--- config.mk ---
export PLATFORM = asap7
export DESIGN_NAME = sd_sector_read
export DESIGN_NICKNAME = d
export VERILOG_FILES = /design/src/rtl/sd_pkg.sv /design/src/rtl/sd_spi_shifter.sv /design/src/rtl/sd_sector_read.sv
export SDC_FILE = /design/constraint.sdc
export NUM_CORES = 1
export LEC_CHECK = 0
export ABC_AREA = 1
export ABC_CLOCK_PERIOD_IN_PS = 420
export BUFFER_PORTS_ARGS = -buffer_cell BUFx4_ASAP7_75t_R
export CORE_ASPECT_RATIO = 2
export CORE_MARGIN = 1
export CORE_UTILIZATION = 41
export CORNER = TC
export CTS_CLUSTER_SIZE = 24
export DETAILED_ROUTE_END_ITERATION = 8
export SYNTH_ARGS = -nofsm -noshare
export SYNTH_HDL_FRONTEND = slang
export SYNTH_SLANG_ARGS = --single-unit
export TNS_END_PERCENT = 20
--- constraint.sdc ---
# times in ps, capacitances in fF
create_clock -name clk -period 420 [get_ports clk]
set_clock_uncertainty 15 [all_clocks]
set_input_delay 21 -clock clk [delete_from_list [all_inputs] [get_ports clk]]
set_output_delay 21 -clock clk [all_outputs]
set_load 5 [all_outputs]
--- src/rtl/sd_pkg.sv ---
// Shared types and constants for the SPI-mode SD single-block read engine.
package sd_pkg;

  typedef enum logic [2:0] {
    ST_IDLE,
    ST_SEND_CMD,
    ST_WAIT_R1,
    ST_GET_R1,
    ST_WAIT_TOKEN,
    ST_RD_DATA,
    ST_RD_CRC,
    ST_TAIL
  } sd_state_t;

  localparam logic [7:0] CMD17            = 8'h51;
  localparam logic [7:0] DUMMY_CRC        = 8'hFF;
  localparam logic [7:0] START_TOKEN      = 8'hFE;
  localparam int         SECTOR_BYTES     = 512;
  localparam int         WORDS_PER_SECTOR = 256;
  localparam int         SECTOR_BITS      = WORDS_PER_SECTOR * 16;

  // SDSC cards take a byte address; the shift drops the top 9 sector bits.
  function automatic logic [47:0] cmd17_frame(input logic [31:0] sec_addr,
                                              input bit          byte_mode);
    logic [31:0] arg;
    arg = byte_mode ? {sec_addr[22:0], 9'd0} : sec_addr;
    return {CMD17, arg, DUMMY_CRC};
  endfunction

endpackage

--- src/rtl/sd_spi_shifter.sv ---
// SPI bit engine: 48-bit command shift-out, MSB-first shift-in, and a
// bit counter that emits one registered word per 16 received data bits.
module sd_spi_shifter
  import sd_pkg::*;
(
  input  logic        clk,
  input  logic        rst_n,
  input  logic        i_load,
  input  logic [47:0] i_frame,
  input  logic        i_tx_shift,
  input  logic        i_rx_en,
  input  logic        i_miso,
  output logic        o_mosi,
  output logic [7:0]  o_r1_byte,
  output logic [12:0] o_bit_cnt,
  output logic        o_word_done,
  output logic [15:0] o_word
);

  logic [47:0] r_tx_sr;
  logic [14:0] r_rx_sr;
  logic [12:0] r_bit_cnt;
  logic        r_word_done;
  logic [15:0] r_word;

  // Ones are shifted in behind the frame so MOSI idles high once it is out.
  assign o_mosi      = r_tx_sr[47];
  assign o_r1_byte   = {r_rx_sr[6:0], i_miso};
  assign o_bit_cnt   = r_bit_cnt;
  assign o_word_done = r_word_done;
  assign o_word      = r_word;

  always_ff @(posedge clk or negedge rst_n) begin
    if (!rst_n) begin
      r_tx_sr     <= '1;
      r_rx_sr     <= '0;
      r_bit_cnt   <= '0;
      r_word_done <= 1'b0;
      r_word      <= '0;
    end else begin
      if (i_load) begin
        r_tx_sr <= i_frame;
      end else if (i_tx_shift) begin
        r_tx_sr <= {r_tx_sr[46:0], 1'b1};
      end
      r_rx_sr     <= {r_rx_sr[13:0], i_miso};
      r_word_done <= 1'b0;
      if (i_rx_en) begin
        r_bit_cnt <= r_bit_cnt + 13'd1;
        if (r_bit_cnt[3:0] == 4'hF) begin
          r_word_done <= 1'b1;
          r_word      <= {r_rx_sr, i_miso};
        end
      end else begin
        r_bit_cnt <= '0;
      end
    end
  end

endmodule

--- src/rtl/sd_sector_read.sv ---
// CMD17 single-block read: issues the command, checks R1, waits for the
// data token, streams 256 16-bit words, skips the CRC and idles CS high.
module sd_sector_read
  import sd_pkg::*;
#(
  parameter int R1_TIMEOUT     = 64,
  parameter int TOKEN_TIMEOUT  = 100000,
  parameter int TAIL_CLKS      = 8,
  parameter bit BYTE_ADDR_MODE = 1'b0
) (
  input  logic        clk,
  input  logic        rst_n,
  input  logic        sd_init_done,
  input  logic        rd_start_en,
  input  logic [31:0] rd_sec_addr,
  output logic        rd_busy,
  output logic        rd_val_en,
  output logic [15:0] rd_val_data,
  output logic        rd_err,
  output logic        sd_cs,
  output logic        sd_mosi,
  input  logic        sd_miso
);

  localparam logic [16:0] CMD_LAST   = 17'd47;
  localparam logic [16:0] R1_REST    = 17'd6;
  localparam logic [16:0] CRC_LAST   = 17'd15;
  localparam logic [16:0] R1_LAST    = 17'(R1_TIMEOUT - 1);
  localparam logic [16:0] TOKEN_LAST = 17'(TOKEN_TIMEOUT - 1);
  localparam logic [16:0] TAIL_LAST  = 17'(TAIL_CLKS - 1);
  localparam logic [12:0] DATA_LAST  = 13'(SECTOR_BITS - 1);

  sd_state_t   r_state;
  logic [16:0] r_cnt;
  logic        r_busy;
  logic        r_err;
  logic        r_cs;

  logic        w_accept;
  logic        w_mosi;
  logic [7:0]  w_r1_byte;
  logic [12:0] w_bit_cnt;
  logic        w_word_done;
  logic [15:0] w_word;

  assign w_accept = (r_state == ST_IDLE) && rd_start_en && sd_init_done;

  sd_spi_shifter u_shifter (
    .clk         (clk),
    .rst_n       (rst_n),
    .i_load      (w_accept),
    .i_frame     (cmd17_frame(rd_sec_addr, BYTE_ADDR_MODE)),
    .i_tx_shift  (r_state == ST_SEND_CMD),
    .i_rx_en     (r_state == ST_RD_DATA),
    .i_miso      (sd_miso),
    .o_mosi      (w_mosi),
    .o_r1_byte   (w_r1_byte),
    .o_bit_cnt   (w_bit_cnt),
    .o_word_done (w_word_done),
    .o_word      (w_word)
  );

  assign rd_busy     = r_busy;
  assign rd_err      = r_err;
  assign sd_cs       = r_cs;
  assign sd_mosi     = w_mosi;
  assign rd_val_en   = w_word_done;
  assign rd_val_data = w_word;

  always_ff @(posedge clk or negedge rst_n) begin
    if (!rst_n) begin
      r_state <= ST_IDLE;
      r_cnt   <= '0;
      r_busy  <= 1'b0;
      r_err   <= 1'b0;
      r_cs    <= 1'b1;
    end else begin
      r_err <= 1'b0;
      case (r_state)
        ST_IDLE: begin
          if (w_accept) begin
            r_state <= ST_SEND_CMD;
            r_busy  <= 1'b1;
            r_cs    <= 1'b0;
            r_cnt   <= '0;
          end
        end
        ST_SEND_CMD: begin
          if (r_cnt == CMD_LAST) begin
            r_state <= ST_WAIT_R1;
            r_cnt   <= '0;
          end else begin
            r_cnt <= r_cnt + 17'd1;
          end
        end
        ST_WAIT_R1: begin
          if (!sd_miso) begin
            r_state <= ST_GET_R1;
            r_cnt   <= '0;
          end else if (r_cnt == R1_LAST) begin
            r_err   <= 1'b1;
            r_cs    <= 1'b1;
            r_state <= ST_TAIL;
            r_cnt   <= '0;
          end else begin
            r_cnt <= r_cnt + 17'd1;
          end
        end
        ST_GET_R1: begin
          if (r_cnt == R1_REST) begin
            r_cnt <= '0;
            if (w_r1_byte == 8'h00) begin
              r_state <= ST_WAIT_TOKEN;
            end else begin
              r_err   <= 1'b1;
              r_cs    <= 1'b1;
              r_state <= ST_TAIL;
            end
          end else begin
            r_cnt <= r_cnt + 17'd1;
          end
        end
        ST_WAIT_TOKEN: begin
          // The token's only zero is its last bit, so the first zero marks data start.
          if (sd_miso == START_TOKEN[0]) begin
            r_state <= ST_RD_DATA;
            r_cnt   <= '0;
          end else if (r_cnt == TOKEN_LAST) begin
            r_err   <= 1'b1;
            r_cs    <= 1'b1;
            r_state <= ST_TAIL;
            r_cnt   <= '0;
          end else begin
            r_cnt <= r_cnt + 17'd1;
          end
        end
        ST_RD_DATA: begin
          if (w_bit_cnt == DATA_LAST) begin
            r_state <= ST_RD_CRC;
            r_cnt   <= '0;
          end
        end
        ST_RD_CRC: begin
          if (r_cnt == CRC_LAST) begin
            r_state <= ST_TAIL;
            r_cs    <= 1'b1;
            r_cnt   <= '0;
          end else begin
            r_cnt <= r_cnt + 17'd1;
          end
        end
        ST_TAIL: begin
          if (r_cnt == TAIL_LAST) begin
            r_state <= ST_IDLE;
            r_busy  <= 1'b0;
            r_cnt   <= '0;
          end else begin
            r_cnt <= r_cnt + 17'd1;
          end
        end
        default: r_state <= ST_IDLE;
      endcase
    end
  end

endmodule
==> impl_metrics.toml <==
[floorplanning]
dieArea_sq_um = 267.3
floorplan.initialDensity = 0.4146
fp-row-count = 74
ios = 58
dieHeight_um = 22.14
core_area_sq_um = 200.7
die_w_um = 12.07

[routing]
wl_m4_um = 77
routed.top_layer = "M5"
m2_length_um = 554
drc = 0
num_vias = 5836
drt-total-wl_mm = 1.702
dr.pass1.iters = 5
wl_per_cell_um = 1.723
wl_m3_mm = 1.016
antenna_left = 0
first_iter_violations = 238
vias_per_cell = 5.907

[timing]
setup_tns_ps = 0
rsz0062_at_grt = "no"
finalCritPeriodShare = 0.8709
hold-worst-slack_ps = 8.415
slew_violations = 0
post-route-min-period_ps = 365.8
hold_viol = 0
setup_slack_ps = 54.23
fmax_mhz = 2734
worst_pin_slew_ps = 195.7
finalSetupViolCount = 0
timing.slew.headroom = 0.3885

[layout]
seq_area_sq_um = 40.94
n_antenna_cell = 0
final_util = 0.5273
drive_gt1_frac = 0.3167
fillers = 1109
multi_input_comb_area_sq_um = 34.82
area_growth_pct = 27.20
nets = 872

[power]
total_power_mw = 1.025
ir_drop_mv = 4.693
powerDensity_nw_per_um2 = 9682
p_leak_nw = 73.20

[critical_path]
crit_type = "register to register"
crit_arrival_ps = 415
cp.required_ps = 469
critPathMaxFanout = 19
worstSetupEndpointType = "register"
startpoint_type = "register"

[min_path]
hp-class = "primary input to asynchronous set/reset pin"

[yosys]
synth.avg_cell_area_sq_um = 0.1449
synth_cells = 574
ys_seq_area_frac = 0.4921
yosysWarnings = 1
syn-cell-area_sq_um = 83.19
ys_types = 34
ys_ff_latch = 108

[cts]
cts_max_level = 3
cts_sinks = 108
cts_resized = 0
root_buffer = "BUFx4"
clk_pin_slew_ps = 32
cts_tree = "done"
cts_buffers = 9
clockBufferDepth = 2
clock_latency_ps = 70

[run]
cap_violations = 0

[placement]
dp_hpwl_mm = 1.181
place_congestion = 0.5188
post-place-ws_ps = 61.04
io_buffers = 57

[global_routing]
grtUsageTotal = 0.08124
grt_pass1_vias = 5896
grt_max_degree = 59
grt_overflow = 0
grt_pass1_wl_mm = 2.818

[status]
outcome = "finished, final reports clean"
path summary, 6_finish.rpt:
check	start	endpoint	slack [ps]	cells after the start
worst max-delay path	r_state[0]	r_state[2]	54	9
worst min-delay path	rst_n	u_shifter.r_tx_sr[44]	8	3
worst max register to register	r_state[0]	r_state[2]	54	9
worst min register to register	u_shifter.r_rx_sr[8]	u_shifter.r_rx_sr[9]	31	1
max in group asynchronous	rst_n	u_shifter.r_tx_sr[24]	308	3
min in group clk	rd_sec_addr[0]	u_shifter.r_tx_sr[8]	11	6
sequential cells by signal (all words and copies together), names as in the netlist:
register and cells:
r_cnt 17, u_shifter.o_word_done 1, rd_busy 1, u_shifter.r_rx_sr 15, r_state 3, u_shifter.r_tx_sr 40, rd_err 1, u_shifter.o_word 16
u_shifter.o_bit_cnt 13, sd_cs 1
worst max-delay path, stage by stage (launching register included):
cell and delay (ps):
DFFASRHQNx1 90, INVx2 34, AND3x1 39, INVx1 17, AOI21x1 21, NOR2x1 25, INVx2 14, NOR2x2 50
NAND3x1 35, NAND2x1 13
kinds of logic after synthesis:
| family | share of synthesized area |
|---|---|
| and+or+nand+nor | 0.2492 |
| buffers and inverters | 0.08885 |
| AOI/OAI and AO/OA | 0.1693 |
| DFF | 0.4921 |
| other | 0.0005258 |
report_power, final:
part	switching [mW]	internal, mW	total [mW]
sequential	0.0337	0.313	0.346
clock	0.108	0.0554	0.163
combinational	0.295	0.220	0.515
cell usage in the layout, fill, tap and decap left out, drive strengths merged, types with 4 or more instances in the layout:
| cell type | n |
|---|---|
| AND2 | 39 |
| AND3 | 33 |
| AND4 | 4 |
| AO21 | 38 |
| AO22 | 6 |
| AO221 | 31 |
| AOI21 | 13 |
| BUF | 177 |
| DFFASRHQN | 108 |
| INV | 120 |
| NAND2 | 54 |
| NAND3 | 11 |
| NOR2 | 45 |
| OA21 | 8 |
| OAI21 | 12 |
| OAI22 | 9 |
| OR3 | 14 |
| TIEHI | 108 |
layer usage:
metal,vias up,GRT usage
M1,2270,-
M2,3269,0.1509
M3,249,0.1978
M4,48,0.01508
M5,0,0.02652
M6,0,0
M7,-,0
through the flow:
| step | cells | cell area (sq um) |
|---|---|---|
| 2_1_floorplan | 681 | 87.87 |
| 5_1_grt | 988 | 105.8 |
| 3_3_place_gp | 869 | 96.43 |
| 4_1_cts | 987 | 105.7 |
| 3_5_place_dp | 869 | 96.43 |
| 6_report | 988 | 105.8 |
Yosys cell counts:
cell         instances  area [sq um]
NAND3x1             10         1.604
AO32x1               1        0.1166
TIEHIx1              1       0.04374
AO221x1             31         4.520
OA21x2               8        0.8165
OAI22x1              9         1.312
AOI22x1              1        0.1458
AND4x1               3        0.3062
AND4x2               1        0.1166
BUFx2               18         1.312
NOR3x1               2        0.3208
BUFx6f               4        0.5832
NAND2x2             10         1.458
AOI21x1             13         1.516
INVx1              107         4.680
INVx2                8        0.4666
BUFx12f              1        0.2624
NAND2x1             44         3.849
BUFx3                1       0.08748
OAI21x1             12         1.400
OR2x2                2        0.1750
NOR2x2              11         1.604
OA22x2               1        0.1458
DFFASRHQNx1        108         40.94
NOR2x1              34         2.974
AND3x4               1        0.2041
OR4x1                1        0.1021
NAND3x2              1        0.2916
NOR3x2               1        0.2916
OR3x1               14         1.225
AND2x2              39         3.412
AND3x1              32         2.799
AO22x1               6        0.7873
AO21x1              38         3.324
timing repair:
| action | CTS | global route |
|---|---|---|
| hold endpoints to repair | 85 | 1 |
| hold buffers | 102 | 1 |
| setup buffers | 0 | 0 |
final cells by class:
cell class              count  area share
clock inverters             6    0.007440
tie cells                 108     0.04464
clock buffers              10     0.01033
repair buffers            167      0.1323
inverters                 115     0.04864
multi-input cells         326      0.3290
flip-flops and latches    108      0.3869
well taps                 148     0.04078
(Power assumes the default switching activity.)
